## src/rtl/vga_timing_gen_if.sv

```systemverilog
// rtl/vga_timing_gen_if.sv - raster timing bundle between vga_timing_gen and the pixel renderer
interface vga_timing_gen_if #(
  parameter int CW = 10
);
  logic          en;
  logic [CW-1:0] hcount;
  logic [CW-1:0] vcount;
  logic          hsync;
  logic          vsync;
  logic          video_on;
  logic          line_start;
  logic          frame_start;

  // master: the timing generator; slave: the renderer that consumes the raster position
  modport master (
    input  en,
    output hcount, vcount, hsync, vsync, video_on, line_start, frame_start
  );

  modport slave (
    output en,
    input  hcount, vcount, hsync, vsync, video_on, line_start, frame_start
  );
endinterface

```

## src/rtl/vga_timing_gen.sv

```systemverilog
// rtl/vga_timing_gen.sv - parametrised VGA raster counters with registered sync/blank/markers
// Optional Clk/2 pixel divider: define VGA_TIMING_PIXDIV_EN.
module vga_timing_gen #(
  parameter int H_ACTIVE = 640,
  parameter int H_FP     = 16,
  parameter int H_SYNC   = 96,
  parameter int H_BP     = 48,
  parameter int V_ACTIVE = 480,
  parameter int V_FP     = 10,
  parameter int V_SYNC   = 2,
  parameter int V_BP     = 33,
  parameter int HS_POL   = 0,
  parameter int VS_POL   = 0,
  parameter int CW       = 10
) (
  input  logic           Clk,
  input  logic           reset,
  vga_timing_gen_if.master vga
);

  localparam int H_TOTAL = H_ACTIVE + H_FP + H_SYNC + H_BP;
  localparam int V_TOTAL = V_ACTIVE + V_FP + V_SYNC + V_BP;

  localparam logic [CW-1:0] H_LAST     = CW'(H_TOTAL - 1);
  localparam logic [CW-1:0] V_LAST     = CW'(V_TOTAL - 1);
  localparam logic [CW-1:0] H_VIS      = CW'(H_ACTIVE);
  localparam logic [CW-1:0] V_VIS      = CW'(V_ACTIVE);
  localparam logic [CW-1:0] HS_FIRST   = CW'(H_ACTIVE + H_FP);
  localparam logic [CW-1:0] HS_LAST    = CW'(H_ACTIVE + H_FP + H_SYNC - 1);
  localparam logic [CW-1:0] VS_FIRST   = CW'(V_ACTIVE + V_FP);
  localparam logic [CW-1:0] VS_LAST    = CW'(V_ACTIVE + V_FP + V_SYNC - 1);
  localparam logic          HS_ACT     = (HS_POL != 0);
  localparam logic          VS_ACT     = (VS_POL != 0);

  logic tick;
  logic adv;

`ifdef VGA_TIMING_PIXDIV_EN
  logic div_q;

  // Starts at 0 so the first advance after release happens on the second Clk.
  always_ff @(posedge Clk) begin
    if (reset) begin
      div_q <= 1'b0;
    end else begin
      div_q <= ~div_q;
    end
  end

  assign tick = div_q;
`else
  assign tick = 1'b1;
`endif

  assign adv = vga.en & tick;

  logic [CW-1:0] hcount_q;
  logic [CW-1:0] vcount_q;
  logic          hsync_q;
  logic          vsync_q;
  logic          video_on_q;
  logic          line_start_q;
  logic          frame_start_q;

  logic          h_wrap;
  logic          v_wrap;
  logic [CW-1:0] h_next;
  logic [CW-1:0] v_next;
  logic          hs_on;
  logic          vs_on;
  logic          vis_next;

  // Everything is decoded from the next position so the registered outputs line up with the counters.
  always_comb begin
    h_wrap   = (hcount_q == H_LAST);
    v_wrap   = (vcount_q == V_LAST);
    h_next   = h_wrap ? '0 : hcount_q + 1'b1;
    v_next   = vcount_q;
    if (h_wrap) begin
      v_next = v_wrap ? '0 : vcount_q + 1'b1;
    end
    hs_on    = (h_next >= HS_FIRST) && (h_next <= HS_LAST);
    vs_on    = (v_next >= VS_FIRST) && (v_next <= VS_LAST);
    vis_next = (h_next < H_VIS) && (v_next < V_VIS);
  end

  always_ff @(posedge Clk) begin
    if (reset) begin
      hcount_q      <= H_LAST;
      vcount_q      <= V_LAST;
      hsync_q       <= ~HS_ACT;
      vsync_q       <= ~VS_ACT;
      video_on_q    <= 1'b0;
      line_start_q  <= 1'b0;
      frame_start_q <= 1'b0;
    end else if (adv) begin
      hcount_q      <= h_next;
      vcount_q      <= v_next;
      hsync_q       <= hs_on ? HS_ACT : ~HS_ACT;
      vsync_q       <= vs_on ? VS_ACT : ~VS_ACT;
      video_on_q    <= vis_next;
      line_start_q  <= h_wrap;
      frame_start_q <= h_wrap & v_wrap;
    end else begin
      line_start_q  <= 1'b0;
      frame_start_q <= 1'b0;
    end
  end

  assign vga.hcount      = hcount_q;
  assign vga.vcount      = vcount_q;
  assign vga.hsync       = hsync_q;
  assign vga.vsync       = vsync_q;
  assign vga.video_on    = video_on_q;
  assign vga.line_start  = line_start_q;
  assign vga.frame_start = frame_start_q;

endmodule

```

## src/flat_wrapper.sv

```systemverilog
// flat-port wrapper written by rule: the top's interface ports become plain ports
module vga_timing_gen_flat 
#(
  parameter int H_ACTIVE = 640,
  parameter int H_FP     = 16,
  parameter int H_SYNC   = 96,
  parameter int H_BP     = 48,
  parameter int V_ACTIVE = 480,
  parameter int V_FP     = 10,
  parameter int V_SYNC   = 2,
  parameter int V_BP     = 33,
  parameter int HS_POL   = 0,
  parameter int VS_POL   = 0,
  parameter int CW       = 10
)
  (Clk, reset, vga_en, vga_hcount, vga_vcount, vga_hsync, vga_vsync, vga_video_on, vga_line_start, vga_frame_start);
  vga_timing_gen_if #(.CW(CW)) vga_i ();
  input  logic Clk;
  input  logic reset;
  input wire logic [$bits(vga_i.en)-1:0] vga_en;
  output wire logic [$bits(vga_i.hcount)-1:0] vga_hcount;
  output wire logic [$bits(vga_i.vcount)-1:0] vga_vcount;
  output wire logic [$bits(vga_i.hsync)-1:0] vga_hsync;
  output wire logic [$bits(vga_i.vsync)-1:0] vga_vsync;
  output wire logic [$bits(vga_i.video_on)-1:0] vga_video_on;
  output wire logic [$bits(vga_i.line_start)-1:0] vga_line_start;
  output wire logic [$bits(vga_i.frame_start)-1:0] vga_frame_start;
  assign vga_i.en = vga_en;
  assign vga_hcount = vga_i.hcount;
  assign vga_vcount = vga_i.vcount;
  assign vga_hsync = vga_i.hsync;
  assign vga_vsync = vga_i.vsync;
  assign vga_video_on = vga_i.video_on;
  assign vga_line_start = vga_i.line_start;
  assign vga_frame_start = vga_i.frame_start;
  vga_timing_gen #(.H_ACTIVE(H_ACTIVE), .H_FP(H_FP), .H_SYNC(H_SYNC), .H_BP(H_BP), .V_ACTIVE(V_ACTIVE), .V_FP(V_FP), .V_SYNC(V_SYNC), .V_BP(V_BP), .HS_POL(HS_POL), .VS_POL(VS_POL), .CW(CW)) u_core (.Clk(Clk), .reset(reset), .vga(vga_i));
endmodule
```

## config.mk

```make
export PLATFORM = asap7
export DESIGN_NAME = vga_timing_gen_flat
export DESIGN_NICKNAME = d
export VERILOG_FILES = /design/src/rtl/vga_timing_gen_if.sv /design/src/rtl/vga_timing_gen.sv /design/src/flat_wrapper.sv
export SDC_FILE = /design/constraint.sdc
export NUM_CORES = 1
export LEC_CHECK = 0
export ABC_CLOCK_PERIOD_IN_PS = 390
export BUFFER_PORTS_ARGS = -buffer_cell BUFx2_ASAP7_75t_R
export CAP_MARGIN = 20
export CORE_MARGIN = 1
export CORE_UTILIZATION = 25
export CORNER = TC
export CTS_CLUSTER_DIAMETER = 40
export DETAILED_ROUTE_END_ITERATION = 12
export PLACE_DENSITY = 0.55
export SYNTH_ARGS = -nofsm -noshare
export SYNTH_HDL_FRONTEND = slang
export SYNTH_SLANG_ARGS = --single-unit
```

## constraint.sdc

```tcl
# times in ps, capacitances in fF
create_clock -name Clk -period 390 [get_ports Clk]
set_input_delay 39 -clock Clk [delete_from_list [all_inputs] [get_ports Clk]]
set_output_delay 39 -clock Clk [all_outputs]
set_load 10 [all_outputs]
```

## asap7_excerpts/config.mk

```make
# Some lines of asap7/config.mk
# The design's config.mk overrides what is set with ?=.
export DONT_USE_CELLS          = *x1p*_ASAP7* *xp*_ASAP7*
export DONT_USE_CELLS          += SDF* ICG*
export IO_PLACER_H             ?= M4
export IO_PLACER_V             ?= M5
export PLACE_DENSITY ?= 0.60
export MIN_ROUTING_LAYER       ?= M2
export MIN_CLK_ROUTING_LAYER   ?= M4
export MAX_ROUTING_LAYER       ?= M7
```

## asap7_excerpts/tech.lef

```lef
# Some lines of asap7/lef/asap7_tech_1x_201209.lef
LAYER M2
  TYPE ROUTING ;
  DIRECTION HORIZONTAL ;
  WIDTH 0.018 ;
  PITCH 0.045 0.036 ;
END M2
LAYER M3
  TYPE ROUTING ;
  DIRECTION VERTICAL ;
  PITCH 0.036 ;
  WIDTH 0.018 ;
END M3
LAYER M4
  TYPE ROUTING ;
  DIRECTION HORIZONTAL ;
  PITCH 0.048 ;
  WIDTH 0.024 ;
END M4
LAYER M5
  TYPE ROUTING ;
  DIRECTION VERTICAL ;
  PITCH 0.048 ;
  WIDTH 0.024 ;
END M5
LAYER M6
  TYPE ROUTING ;
  DIRECTION HORIZONTAL ;
  PITCH 0.064 ;
  WIDTH 0.032 ;
END M6
LAYER M7
  TYPE ROUTING ;
  DIRECTION VERTICAL ;
  PITCH 0.064 ;
  WIDTH 0.032 ;
  TYPE ROUTING ;
  DIRECTION VERTICAL ;
END M7
# Some lines of asap7/lef/asap7sc7p5t_28_R_1x_220121a.lef
SITE asap7sc7p5t
  CLASS CORE ;
  SIZE 0.054 BY 0.270 ;
END asap7sc7p5t
```

## asap7_excerpts/setRC.tcl

```tcl
# Some lines of asap7/setRC.tcl
# kohm/um and fF/um, for estimates until the routed wires are extracted.
set_layer_rc -layer M2 -resistance 4.62311E-02 -capacitance 1.84542E-01
set_layer_rc -layer M3 -resistance 3.63251E-02 -capacitance 1.53955E-01
set_layer_rc -layer M4 -resistance 2.03083E-02 -capacitance 1.89434E-01
set_layer_rc -layer M5 -resistance 1.93005E-02 -capacitance 1.71593E-01
set_layer_rc -layer M6 -resistance 1.18619E-02 -capacitance 1.76146E-01
set_layer_rc -layer M7 -resistance 1.25311E-02 -capacitance 1.47030E-01
set_wire_rc -signal -resistance 3.23151E-02 -capacitance 1.73323E-01
set_wire_rc -clock -resistance 5.13971E-02 -capacitance 1.44549E-01
```

## asap7_excerpts/cells.lib

```liberty
/* Parts of the Liberty data used for synthesis and timing (excerpt, values as in the source). It
   holds, for a selection of cell families, the type with the most instances after synthesis (run
   1). It also covers part of the worst setup path after synthesis (run 1). Delay tables are given
   for some arcs of that path. Where several tables fit an arc's edges, the slowest sets its delay;
   tables that set no delay on this path are left out. Further tables are examples, with their first
   few index points only. All files have the units and conditions of the first. Everything else is
   left out. */
/* asap7/lib/NLDM/asap7sc7p5t_AO_RVT_TT_nldm_211120.lib.gz */
library (asap7sc7p5t_AO_RVT_TT_nldm_211120) {
  delay_model : table_lookup;
  capacitive_load_unit (1,ff);
  leakage_power_unit : "1pW";
  time_unit : "1ps";
  voltage_unit : "1V";
  nom_temperature : 25;
  nom_voltage : 0.7;
  operating_conditions (PVT_0P7V_25C) {
    process : 1;
    temperature : 25;
    voltage : 0.7;
  }
  cell (AO21x1_ASAP7_75t_R) {
    area : 0.08748;
    leakage_power () {
      value : 121.333;
    }
    pin (Y) {
      direction : output;
      function : "(A1 * A2) + (B)";
    }
    pin (A1) {
      direction : input;
      capacitance : 0.556025;
    }
    pin (A2) {
      direction : input;
      capacitance : 0.57002;
    }
    pin (B) {
      direction : input;
      capacitance : 0.570737;
    }
  }
}
/* asap7/lib/NLDM/asap7sc7p5t_INVBUF_RVT_TT_nldm_220122.lib.gz */
library (asap7sc7p5t_INVBUF_RVT_TT_nldm_211120) {
  lu_table_template (delay_template_7x7_x1) {
    variable_1 : input_net_transition;
    variable_2 : total_output_net_capacitance;
  }
  cell (BUFx3_ASAP7_75t_R) {
    area : 0.08748;
    pin (Y) {
      direction : output;
      function : "A";
      timing () {
        related_pin : "A";
        timing_sense : positive_unate;
        timing_type : combinational;
        cell_fall (delay_template_7x7_x1) {
          index_1 ("5, 10, 20, 40, 80, 160, 320");
          index_2 ("1.44, 2.88, 5.76, 11.52, 23.04, 46.08, 92.16");
          values ( \
            "16.6395, 18.8667, 22.6254, 29.2754, 41.9648, 67.0208, 116.975", \
            "18.3329, 20.5664, 24.3236, 30.9962, 43.6936, 68.7655, 118.733", \
            "22.0225, 24.2364, 27.9728, 34.4761, 47.1618, 72.2073, 122.171", \
            "28.2286, 30.5576, 34.4179, 41.1153, 53.6814, 78.6843, 128.637", \
            "36.802, 39.3076, 43.3931, 50.3196, 63.009, 88.0221, 137.98", \
            "48.5232, 51.374, 55.7983, 62.9923, 75.8811, 100.929, 150.946", \
            "64.3952, 67.6884, 72.6856, 80.5673, 93.6845, 118.575, 168.232" \
          );
        }
      }
    }
    pin (A) {
      direction : input;
      capacitance : 0.62959;
    }
  }
  cell (INVx1_ASAP7_75t_R) {
    area : 0.04374;
    leakage_power () {
      value : 51.1588;
    }
    pin (Y) {
      direction : output;
      function : "!A";
    }
    pin (A) {
      direction : input;
      capacitance : 0.619928;
    }
  }
}
/* asap7/lib/NLDM/asap7sc7p5t_SEQ_RVT_TT_nldm_220123.lib */
library (asap7sc7p5t_SEQ_RVT_TT_nldm_220123) {
  power_lut_template (passive_power_template_7x1) {
    variable_1 : input_transition_time;
  }
  cell (DFFHQNx1_ASAP7_75t_R) {
    area : 0.2916;
    leakage_power () {
      value : 229.737;
    }
    pin (QN) {
      direction : output;
      function : "IQN";
    }
    pin (CLK) {
      direction : input;
      capacitance : 0.474736;
      internal_power () {
        when : "(!D * !QN)";
        fall_power (passive_power_template_7x1) {
          index_1 ("5, 10, 20");
          values ( \
            "0.573837, 0.570405, 0.564506" \
          );
        }
      }
    }
    pin (D) {
      direction : input;
      capacitance : 0.558822;
    }
    ff (IQN,IQNN) {
      clocked_on : "CLK";
      next_state : "!D";
    }
  }
}
/* asap7/lib/NLDM/asap7sc7p5t_SIMPLE_RVT_TT_nldm_211120.lib.gz */
library (asap7sc7p5t_SIMPLE_RVT_TT_nldm_211120) {
  lu_table_template (delay_template_7x7_x1) {
    variable_1 : input_net_transition;
    variable_2 : total_output_net_capacitance;
  }
  cell (NOR2x1_ASAP7_75t_R) {
    area : 0.08748;
    leakage_power () {
      value : 82.0628;
    }
    pin (Y) {
      direction : output;
      function : "(!A * !B)";
    }
    pin (A) {
      direction : input;
      capacitance : 1.00136;
    }
    pin (B) {
      direction : input;
      capacitance : 1.01718;
    }
  }
  cell (OR5x1_ASAP7_75t_R) {
    area : 0.11664;
    pin (Y) {
      direction : output;
      function : "(A) + (B) + (C) + (D) + (E)";
      timing () {
        related_pin : "E";
        timing_sense : positive_unate;
        timing_type : combinational;
        cell_fall (delay_template_7x7_x1) {
          index_1 ("5, 10, 20, 40, 80, 160, 320");
          index_2 ("0.72, 1.44, 2.88, 5.76, 11.52, 23.04, 46.08");
          values ( \
            "45.4282, 49.9858, 57.2298, 69.0952, 89.6148, 127.793, 202.651", \
            "46.5301, 51.051, 58.3369, 70.1981, 90.7104, 128.885, 203.747", \
            "48.4148, 52.9409, 60.2208, 72.0801, 92.6114, 130.787, 205.631", \
            "51.6454, 56.1852, 63.4548, 75.3126, 95.836, 134.026, 208.878", \
            "56.4926, 61.1164, 68.4875, 80.4544, 101.062, 139.182, 214.048", \
            "62.7173, 67.5539, 75.1443, 87.3886, 108.389, 146.953, 221.826", \
            "71.0968, 76.2651, 84.3625, 97.1768, 118.579, 157.382, 232.573" \
          );
        }
      }
    }
    pin (A) {
      direction : input;
      capacitance : 0.516661;
    }
    pin (B) {
      direction : input;
      capacitance : 0.469667;
    }
    pin (C) {
      direction : input;
      capacitance : 0.468006;
    }
    pin (D) {
      direction : input;
      capacitance : 0.468636;
    }
    pin (E) {
      direction : input;
      capacitance : 0.505944;
    }
  }
  cell (XNOR2x1_ASAP7_75t_R) {
    area : 0.17496;
    pin (Y) {
      direction : output;
      function : "(A * B) + (!A * !B)";
      timing () {
        related_pin : "B";
        timing_sense : negative_unate;
        timing_type : combinational;
        when : "!A";
        cell_rise (delay_template_7x7_x1) {
          index_1 ("5, 10, 20, 40, 80, 160, 320");
          index_2 ("0.72, 1.44, 2.88, 5.76, 11.52, 23.04, 46.08");
          values ( \
            "10.1242, 13.0372, 18.7106, 29.9087, 52.2029, 96.7051, 185.629", \
            "11.5028, 14.4283, 20.1253, 31.3396, 53.6465, 98.1679, 187.09", \
            "13.9732, 17.0987, 22.7931, 34.0636, 56.2864, 100.843, 189.782", \
            "17.5456, 21.2578, 27.8276, 39.3566, 61.7714, 106.308, 195.071", \
            "22.6463, 27.2954, 35.4204, 49.0913, 72.5696, 117.026, 205.935", \
            "29.7782, 35.7739, 46.3517, 62.8965, 91.4017, 138.868, 228.032", \
            "40.2889, 48.3615, 61.8133, 83.3648, 118.986, 176.064, 270.828" \
          );
        }
      }
    }
    pin (A) {
      direction : input;
      capacitance : 1.51956;
    }
    pin (B) {
      direction : input;
      capacitance : 1.51635;
    }
  }
}
```

# ---- Yosys cells after proc, flatten, opt, wreduce, memory -nomap -nowiden
# Index checks and enable logic that the tools add are counted.
dict set report op_classes {
  order_cmp 6
  mux 5
  eq_ne 2
  n_bitwise 2
  reduce_logical 4
  n_addsub 2
}
# operator count
set op_table {}
lappend op_table {{two-way mux 10 bit} 3}
lappend op_table {{adder 10 x 1 -> 10 bit, second input constant} 2}
lappend op_table {{equality test 10 bit, second input constant} 2}
lappend op_table {{>= comparator 10 bit, second input constant} 1}
lappend op_table {{>= comparator 10 x 9 -> 1 bit, second input constant} 1}
lappend op_table {{<= comparator 10 bit, second input constant} 1}
lappend op_table {{<= comparator 10 x 9 -> 1 bit, second input constant} 1}
lappend op_table {{less-than comparator 10 bit, second input constant} 1}
lappend op_table {{less-than comparator 10 x 9 -> 1 bit, second input constant} 1}
lappend op_table {{logical AND 1 bit} 3}
lappend op_table {{two-way mux 1 bit} 2}
lappend op_table {{OR reduction 2 bit} 1}
lappend op_table {{bitwise AND 1 bit} 1}
lappend op_table {{NOT 1 bit} 1}
dict set report word_totals {
  reg_bits 25
  inputBits 3
  output_inout_bits 25
  word_cells 28
}

# ---- Logic depth before layout (Yosys ltp)
# Gate-level depths: netlist (run 1).
dict set report logic_depth {
  ltp_word 6
  ltp_mapped 8
}

# ---- Worst setup path before layout (run 1)
# OpenSTA, ideal clock, no wires.
dict set report synth_timing {
  path_type {reg-to-reg}
  start {register u_core.hcount_q[0] (netlist: u_core.vga.hcount[0])}
  end {register u_core.vcount_q[8] (netlist: u_core.vga.vcount[8])}
  path_slack_ps 74.6
  required_time_ps 374.8
  stages_incl_launch_ff 7
  setup_ps 15.2
  arrival_time_ps 300.1
  cell_sequence {DFFHQNx1 > OR5x1 > BUFx3 > OR5x1 > OR5x1 > XNOR2x1 > AND2x4}
}
dict set report synth_between {
  elab_chain_cells 2
}
# element line_no
set synth_rtl {}
lappend synth_rtl {{start: declaration} vga_timing_gen.sv:57} ;# logic [CW-1:0] hcount_q;
lappend synth_rtl {{start signal: assignment} vga_timing_gen.sv:97} ;# hcount_q <= h_next;
lappend synth_rtl {{equality test 10 bit} vga_timing_gen.sv:75} ;# h_wrap = (hcount_q == H_LAST);
lappend synth_rtl {{two-way mux 10 bit} vga_timing_gen.sv:79} ;# if (h_wrap) begin
lappend synth_rtl {{end signal: assignment} vga_timing_gen.sv:98} ;# vcount_q <= v_next;
lappend synth_rtl {{end: declaration} vga_timing_gen.sv:58} ;# logic [CW-1:0] vcount_q;
# Every way passes these cells.
# A chain may end at the register's enable or synchronous reset.

# ---- Worst setup path after layout (run 1)
# Ends and elaborated chain as after synthesis.

# ---- Use of the excerpt's cells after synthesis (run 1)
# cell_type count area_um2
set synth_cell_usage {}
lappend synth_cell_usage {INVx1 27 1.181}
lappend synth_cell_usage {DFFHQNx1 25 7.290}
lappend synth_cell_usage {AO21x1 12 1.050}
lappend synth_cell_usage {NOR2x1 12 1.050}
lappend synth_cell_usage {OR5x1 5 0.583}
lappend synth_cell_usage {XNOR2x1 1 0.175}
lappend synth_cell_usage {BUFx3 1 0.087}
lappend synth_cell_usage {{types not in the excerpt (22)} 106 11.314}
lappend synth_cell_usage {{all cells} 189 22.730}

# ---- Cell delays on the worst setup path before layout (run 1)
# OpenSTA, ideal clock, no wires.
dict set report synth_path_start {
  path_type {reg-to-reg}
  launch_clock_arrival_ps 0.0
}
# cell_type arc edges in_slew_ps output_load_fF arc_delay_ps
set synth_arcs {}
lappend synth_arcs {DFFHQNx1 {CLK -> QN} {rise -> fall} 0.0 4.43 63.9}
lappend synth_arcs {OR5x1 {D -> Y} {fall -> fall} 44.8 0.63 51.5}
lappend synth_arcs {BUFx3 {A -> Y} {fall -> fall} 15.6 5.79 26.4}
lappend synth_arcs {OR5x1 {E -> Y} {fall -> fall} 17.6 3.05 60.5}
lappend synth_arcs {OR5x1 {E -> Y} {fall -> fall} 33.8 2.06 58.3}
lappend synth_arcs {XNOR2x1 {B -> Y} {fall -> rise} 26.0 0.99 16.3}
lappend synth_arcs {AND2x4 {B -> Y} {rise -> rise} 31.7 0.56 23.3}
dict set report synth_capture {
  arrival_time_ps 300.1
  required_time_ps 374.8
  path_slack_ps 74.6
}

==> results_dict.tcl, run 1 <==
set metrics [dict create \
    io_buffers 27 \
    overflow 0 \
    fin_cells 280 \
    clock_latency_ps 52 \
    vdd_drop_max_mv 1.954 \
    ant_nets 0 \
    yosysWarnings 1 \
    finClkSkew_ps 5.407 \
    synth_area_per_cell_um2 0.1203 \
    ys_seq_area_frac 0.3207 \
    die_x_um 11.54 \
    hold_viol 0 \
    p_leak_nw 22.78 \
    p_total_mw 0.2066 \
    worstSetupPathType "reg -> reg" \
    dpl.hpwl_um 377.5 \
    min_period_ps 334.7 \
    synthesis.area_um2 22.73 \
    cp_top_family "simple AND/OR/NAND/NOR gates" \
    htreeDepth 1 \
    tightest_slew_ps 77.97 \
    critical_path_depth 5 \
    synth_cell_types 29 \
    rows 35 \
    mostFrequentLayoutCells "30 x BUFx2, 27 x INVx1, 25 x DFFHQNx1" \
    syn-num-nets 192 \
    hold_class "in -> reg" \
    cts_buffers 3 \
    drive_gt1_frac 0.3238 \
    cp_slowest_stage_delay_ps 80 \
    antenna_cells 0 \
    slew_headroom 0.7563 \
    post_drt_wl_per_cell_um 1.754 \
    grt_first_pass_wirelength_um 787 \
    cp-end-kind "register" \
    drt_wl_total_um 491 \
    root_buffer "BUFx2" \
    startpoint_type "register" \
    setup_slack_ps 55.25 \
    grt_max_degree 17 \
    cp_slowest_cell "OR5x1" \
    final_common_cell "BUFx2" \
    netlist_top_cells_area "DFFHQNx1 32%, INVx1 5.2%, AO21x1 4.6%" \
    initial_core_util 0.2531 \
    rsz0062_at_grt "no" \
    setup_viol 0 \
    cp_max_fo 8 \
    cts_tree "done" \
    path_cells "OR5x1 > OR5x1 > OR5x1 > XNOR2x1 > AND2x4" \
    yosysTopAreaCell "DFFHQNx1" \
    area_delta_synth_final_pct 16.10 \
    vias 1719 \
    cts_setup_buffers 0 \
    gp_congestion 0.5411 \
    synth_top_cell_area_share 0.3207 \
    outcome "finished clean" \
    required_ps 436 \
    cts-resized-gates 0 \
    max_freq_mhz 2987 \
    drtPass1Iterations 2 \
    clock_path_buffers 2 \
    cts.clk_slew.worst_paths_ps 46 \
    cts_hold_buf 0 \
    reg2reg_depth 5 \
    placedCellCount 276 \
    synth-seq-cells 25 \
    drt-initial-drc-count 13 \
    synth_ff_type "DFFHQNx1" \
    cts_sinks 25 \
    fp.dieArea_um2 133.1 \
    core-area_um2 89.81 \
    nets 214 \
    drt_drc_violations_left 0 \
    grt_pass1_vias 1583 \
    critPathBufInv 0 \
    p_per_area_mw_per_mm2 7827 \
    slew_viol_final 0 \
    drv_cap 0 \
    pin_count 28 \
    tns_ps 0 \
    place_ws_ps 58.58 \
    synthCells 189 \
    async_flop_share 0 \
    via_per_inst 6.139 \
    critPathMostFrequentCell "OR5x1" \
    hold_slack_ps 14.50 \
    crit_arrival_ps 381 \
    die_h_um 11.54 \
    grt_usage 0.04532 \
    whs_path_depth 2 \
    finalCritPeriodShare 0.8583 \
]
## final timing paths
path                                      startpoint              endpoint  slack [ps]
worst min-delay path                           reset  u_core.vga.vcount[0]          15
worst max register to register  u_core.vga.hcount[0]  u_core.vga.vcount[8]          55
worst max-delay path            u_core.vga.hcount[0]  u_core.vga.vcount[8]          55
worst min register to register   u_core.vga.video_on   u_core.vga.video_on          63
## per-layer routing
layer | GRT usage | up-vias | routed length (um)
M7 | 0 | - | 0
M6 | 0 | 0 | 0
M5 | 0.007433 | 0 | 9
M4 | 0.01704 | 14 | 42
M3 | 0.08652 | 92 | 222
M2 | 0.1094 | 923 | 217
M1 | - | 690 | -
## per-stage QoR
stage | instance area, um^2 | utilization
global placement | 25.97 | 0.2891
detailed placement | 25.97 | 0.2891
global route | 26.39 | 0.2938
CTS | 26.39 | 0.2938
finish | 26.39 | 0.2938
floorplan | 22.73 | -
## synthesized netlist by cell type (2+ instances only)
master	count
INVx1	27
DFFHQNx1	25
AO21x1	12
NOR2x1	12
OR3x1	12
BUFx2	11
NAND2x1	11
OR2x2	8
OR4x1	8
AND2x2	7
AND4x1	7
OAI21x1	7
XNOR2x2	6
OR5x1	5
AND3x1	4
OA211x2	4
OA21x2	4
AND5x1	3
AO221x1	3
AOI211x1	2
AOI21x1	2
OA31x2	2
## cell type report
cell class | instances | area (um^2)
Sequential cell | 25 | 7.290
Inverter | 27 | 1.181
Clock buffer | 4 | 0.4228
Tap cell | 70 | 2.041
Timing Repair Buffer | 30 | 2.231
Multi-Input combinational cell | 124 | 13.22
Fill cell | 435 | 63.42
## state kept, by name, summed over array words and instances, names as in the netlist
name,cells
u_core.vga.hcount,10
u_core.vga.vcount,10
u_core.vga.frame_start,1
u_core.vga.line_start,1
u_core.vga.vsync,1
u_core.vga.video_on,1
u_core.vga.hsync,1
## logic make-up (layout without fill, tap and decap cells)
| family | count (synthesis) | in the layout | share of synthesized area |
|---|---|---|---|
| simple gates | 79 | 79 | 0.3297 |
| flops | 25 | 25 | 0.3207 |
| buf+inv | 40 | 61 | 0.09750 |
| xor+xnor | 8 | 8 | 0.05709 |
| compound gates | 37 | 37 | 0.1950 |
## report_power, final
group,total (mW),switching (mW),internal (mW)
combinational,0.0740,0.0475,0.0264
clock,0.0427,0.0239,0.0187
sequential,0.0899,0.00729,0.0826
total,0.207,0.0787,0.128
Power figures use the tool's default switching activity.
==> inputs of run 2 (changes only) <==
Settings changed: PLACE_DENSITY 0.55 to not set.
==> results_dict.tcl, run 2 (synthesis results as in run 1) <==
set metrics [dict create \
    via_per_inst 5.982 \
    drt_drc_violations_left 0 \
    area_delta_synth_final_pct 15.52 \
    p_leak_nw 22.54 \
    vias 1675 \
    ant_nets 0 \
    fp.dieArea_um2 133.1 \
    pin_count 28 \
    cp_top_family "simple AND/OR/NAND/NOR gates" \
    overflow 0 \
    wl_m4_um 28 \
    grt_first_pass_wirelength_um 739 \
    slew_viol_final 0 \
    cts_sinks 25 \
    pwr-share-comb 0.372 \
    switching_share 0.3965 \
    vdd_drop_max_mv 1.610 \
    drv_cap 0 \
    tns_ps 0 \
    max_freq_mhz 2981 \
    core-area_um2 89.81 \
    critPathMostFrequentCell "OR5x1" \
    finClkSkew_ps 4.824 \
    cp_slowest_stage_delay_ps 80 \
    htreeDepth 1 \
    hold_slack_ps 13.70 \
    cp_max_fo 8 \
    drive_gt1_frac 0.3238 \
    m3_length_um 211 \
    p_per_area_mw_per_mm2 7547 \
    min_period_ps 335.5 \
    grt_max_degree 17 \
    rows 35 \
    cts_buffers 3 \
    startpoint_type "register" \
    hold_class "in -> reg" \
    cts_tree "done" \
    io_buffers 27 \
    worstSetupPathType "reg -> reg" \
    setup_viol 0 \
    nets 214 \
    m2_length_um 217 \
    drt-initial-drc-count 32 \
    clock_latency_ps 51 \
    p_total_mw 0.1982 \
    outcome "finished clean" \
    slew_headroom 0.7597 \
    gp_congestion 0.5884 \
    critPathBufInv 0 \
    drt_wl_total_um 471 \
    mostFrequentLayoutCells "31 x BUFx2, 27 x INVx1, 25 x DFFHQNx1" \
    rsz0062_at_grt "no" \
    crit_arrival_ps 381 \
    final_common_cell "BUFx2" \
    grt_pass1_vias 1505 \
    cts_hold_buf 0 \
    post_drt_wl_per_cell_um 1.682 \
    p_int_mw 0.1196 \
    clock_path_buffers 2 \
    power.switching_mw 0.07857 \
    die_x_um 11.54 \
    cts-resized-gates 0 \
    dpl.hpwl_um 370 \
    cp-end-kind "register" \
    antenna_cells 0 \
    grt_usage 0.04280 \
    cts.clk_slew.worst_paths_ps 45 \
    hold_viol 0 \
    clkPwrFrac 0.174 \
    finalCritPeriodShare 0.8602 \
    required_ps 435 \
    tightest_slew_ps 76.91 \
    initial_core_util 0.2531 \
    die_h_um 11.54 \
    cp_slowest_cell "OR5x1" \
    path_cells "OR5x1 > OR5x1 > OR5x1 > XNOR2x1 > AND2x4" \
    root_buffer "BUFx2" \
    drtPass1Iterations 2 \
    cts_setup_buffers 0 \
    seqPwrFrac 0.454 \
]
run 2: cell count changes in the layout (fill, tap and decap cells not counted):
cell | before | now
BUFx2 | 30 | 31
BUFx10 | 1 | 0
run 2: metrics by stage:
stage | cells | util | instance area (um^2) | setup slack (ps)
3_3_place_gp | 276 | 0.2891 | 25.97 | 63.07
2_1_floorplan | 189 | - | 22.73 | 74.65
6_report | 280 | 0.2924 | 26.26 | 54.50
4_1_cts | 280 | 0.2924 | 26.26 | 55.29
5_1_grt | 280 | 0.2924 | 26.26 | 48.09
3_5_place_dp | 276 | 0.2891 | 25.97 | 58.56
run 2: final timing paths:
path	cells past startpoint	slack, ps	to	start
worst max-delay path	5	55	u_core.vga.vcount[8]	u_core.vga.hcount[0]
worst min-delay path	2	14	u_core.vga.vcount[0]	reset
worst max register to register	5	55	u_core.vga.vcount[8]	u_core.vga.hcount[0]
worst min register to register	2	65	u_core.vga.video_on	u_core.vga.video_on
run 2: power by group through the flow:
stage	sequential [mW]	clock, mW	combinational (mW)
6_report	0.0900	0.0344	0.0737
5_1_grt	0.0906	0.0368	0.0767
4_1_cts	0.0900	0.0347	0.0738
3_5_place_dp	0.0934	0	0.0736
3_3_place_gp	0.0934	0	0.0738
2_1_floorplan	0.0906	0	0.0687
run 2: layer usage:
| layer | track usage | part of all wire | vias to the layer above |
|---|---|---|---|
| M2 | 0.1082 | 0.46 | 892 |
| M6 | 0 | 0 | 0 |
| M4 | 0.01106 | 0.059 | 15 |
| M3 | 0.07691 | 0.45 | 78 |
| M5 | 0.01301 | 0.028 | 0 |
| M7 | 0 | 0 | - |
| M1 | - | - | 690 |
run 2: worst reg2reg max path, delay by kind of cell, from the launching register on:
kind	cells	stage delay (ps)
AND/OR/NAND/NOR	4	233
XOR/XNOR	1	17
flip-flops	1	79
run 2: cell type report:
type,instances,area [um^2]
Fill cell,456,63.55
Sequential cell,25,7.290
Multi-Input combinational cell,124,13.22
Timing Repair Buffer,30,2.231
Clock buffer,4,0.2916
Tap cell,70,2.041
Inverter,27,1.181
==> inputs of run 3 (changes only) <==
Settings changed: CTS_BUF_LIST set to BUFx4_ASAP7_75t_R BUFx8_ASAP7_75t_R.
==> results_dict.tcl, run 3 (synthesis results as in run 1) <==
set metrics [dict create \
    vias 1641 \
    p_leak_nw 22.74 \
    pin_count 28 \
    core-area_um2 89.81 \
    fp.dieArea_um2 133.1 \
    area_delta_synth_final_pct 16.04 \
    cts-resized-gates 0 \
    mostFrequentLayoutCells "27 x INVx1, 27 x BUFx2, 25 x DFFHQNx1" \
    hold_viol 0 \
    grt_usage 0.04269 \
    startpoint_type "register" \
    ant_nets 0 \
    cp-end-kind "register" \
    cts_tree "done" \
    p_per_area_mw_per_mm2 7819 \
    io_buffers 27 \
    die_x_um 11.54 \
    fin_cells 280 \
    place_ws_ps 58.56 \
    overflow 0 \
    root_buffer "BUFx4" \
    clock_latency_ps 55 \
    initial_core_util 0.2531 \
    required_ps 437 \
    htreeDepth 1 \
    slew_viol_final 0 \
    grt_first_pass_wirelength_um 738 \
    min_period_ps 332.0 \
    cts_hold_buf 0 \
    drive_gt1_frac 0.3238 \
    setup_viol 0 \
    drt_drc_violations_left 0 \
    die_h_um 11.54 \
    drt_wl_total_um 469 \
    cts_buffers 3 \
    drt-initial-drc-count 34 \
    rows 35 \
    tightest_slew_ps 76.97 \
    antenna_cells 0 \
    outcome "finished clean" \
    slew_headroom 0.7595 \
    dpl.hpwl_um 370 \
    drtPass1Iterations 2 \
    setup_slack_ps 57.97 \
    grt_max_degree 17 \
    cp_max_fo 8 \
    hold_class "in -> reg" \
    cts_setup_buffers 0 \
    cts.clk_slew.worst_paths_ps 28 \
    via_per_inst 5.861 \
    worstSetupPathType "reg -> reg" \
    rsz0062_at_grt "no" \
    grt_pass1_vias 1501 \
    post_drt_wl_per_cell_um 1.675 \
    fillerInstances 453 \
    tns_ps 0 \
    vdd_drop_max_mv 1.758 \
    finClkSkew_ps 3.009 \
    max_freq_mhz 3012 \
    gp_congestion 0.5884 \
    clock_path_buffers 2 \
    placedCellCount 276 \
    nets 214 \
    finalCritPeriodShare 0.8514 \
    cts_sinks 25 \
    drv_cap 0 \
    crit_arrival_ps 379 \
]
[run 3: changes by cell type in the layout (fill, tap and decap cells not counted)]
cell   change
BUFx4      +4
BUFx2      -4
[run 3: worst max-delay path, stage by stage (launching register included)]
cell and delay (ps):
DFFHQNx1 75, OR5x1 79, OR5x1 71, OR5x1 60, XNOR2x1 17, AND2x4 21
[run 3: power by group]
group          internal, mW  switching [mW]  total [mW]  leakage [nW]
Combinational        0.0264          0.0472      0.0736          16.8
Sequential           0.0829         0.00741      0.0903          5.49
Clock                0.0186          0.0237      0.0423         0.477
[run 3: final cells by class]
cell class | count | area [um^2] | area share
inverters | 27 | 1.181 | 0.04478
repair buffers | 30 | 2.231 | 0.08458
flip-flops and latches | 25 | 7.290 | 0.2764
clock buffers | 4 | 0.4082 | 0.01548
well taps | 70 | 2.041 | 0.07739
multi-input cells | 124 | 13.22 | 0.5014
[run 3: path summary, 6_finish.rpt]
check	start	slack, ps	depth (start not counted)	to
max reg2reg	u_core.vga.hcount[0]	58	5	u_core.vga.vcount[8]
max	u_core.vga.hcount[0]	58	5	u_core.vga.vcount[8]
min reg2reg	u_core.vga.video_on	66	2	u_core.vga.video_on
min	reset	15	2	u_core.vga.vcount[0]
[run 3: per-layer routing]
layer | wire length [um] | global-route usage | vias to the layer above
M1 | - | - | 690
M2 | 217 | 0.1079 | 867
M3 | 210 | 0.07668 | 69
M4 | 27 | 0.01106 | 15
M5 | 13 | 0.01301 | 0
M6 | 0 | 0 | 0
M7 | 0 | 0 | -
[run 3: per-stage QoR]
step	hold WS, ps	power, mW	util	cell area (um^2)
finish	14.55	0.2062	0.2937	26.38
floorplan	49.66	0.1593	-	22.73
global route	15.23	0.2120	0.2937	26.38
detailed placement	66.03	0.1671	0.2891	25.97
global placement	64.81	0.1672	0.2891	25.97
CTS	14.30	0.2068	0.2937	26.38
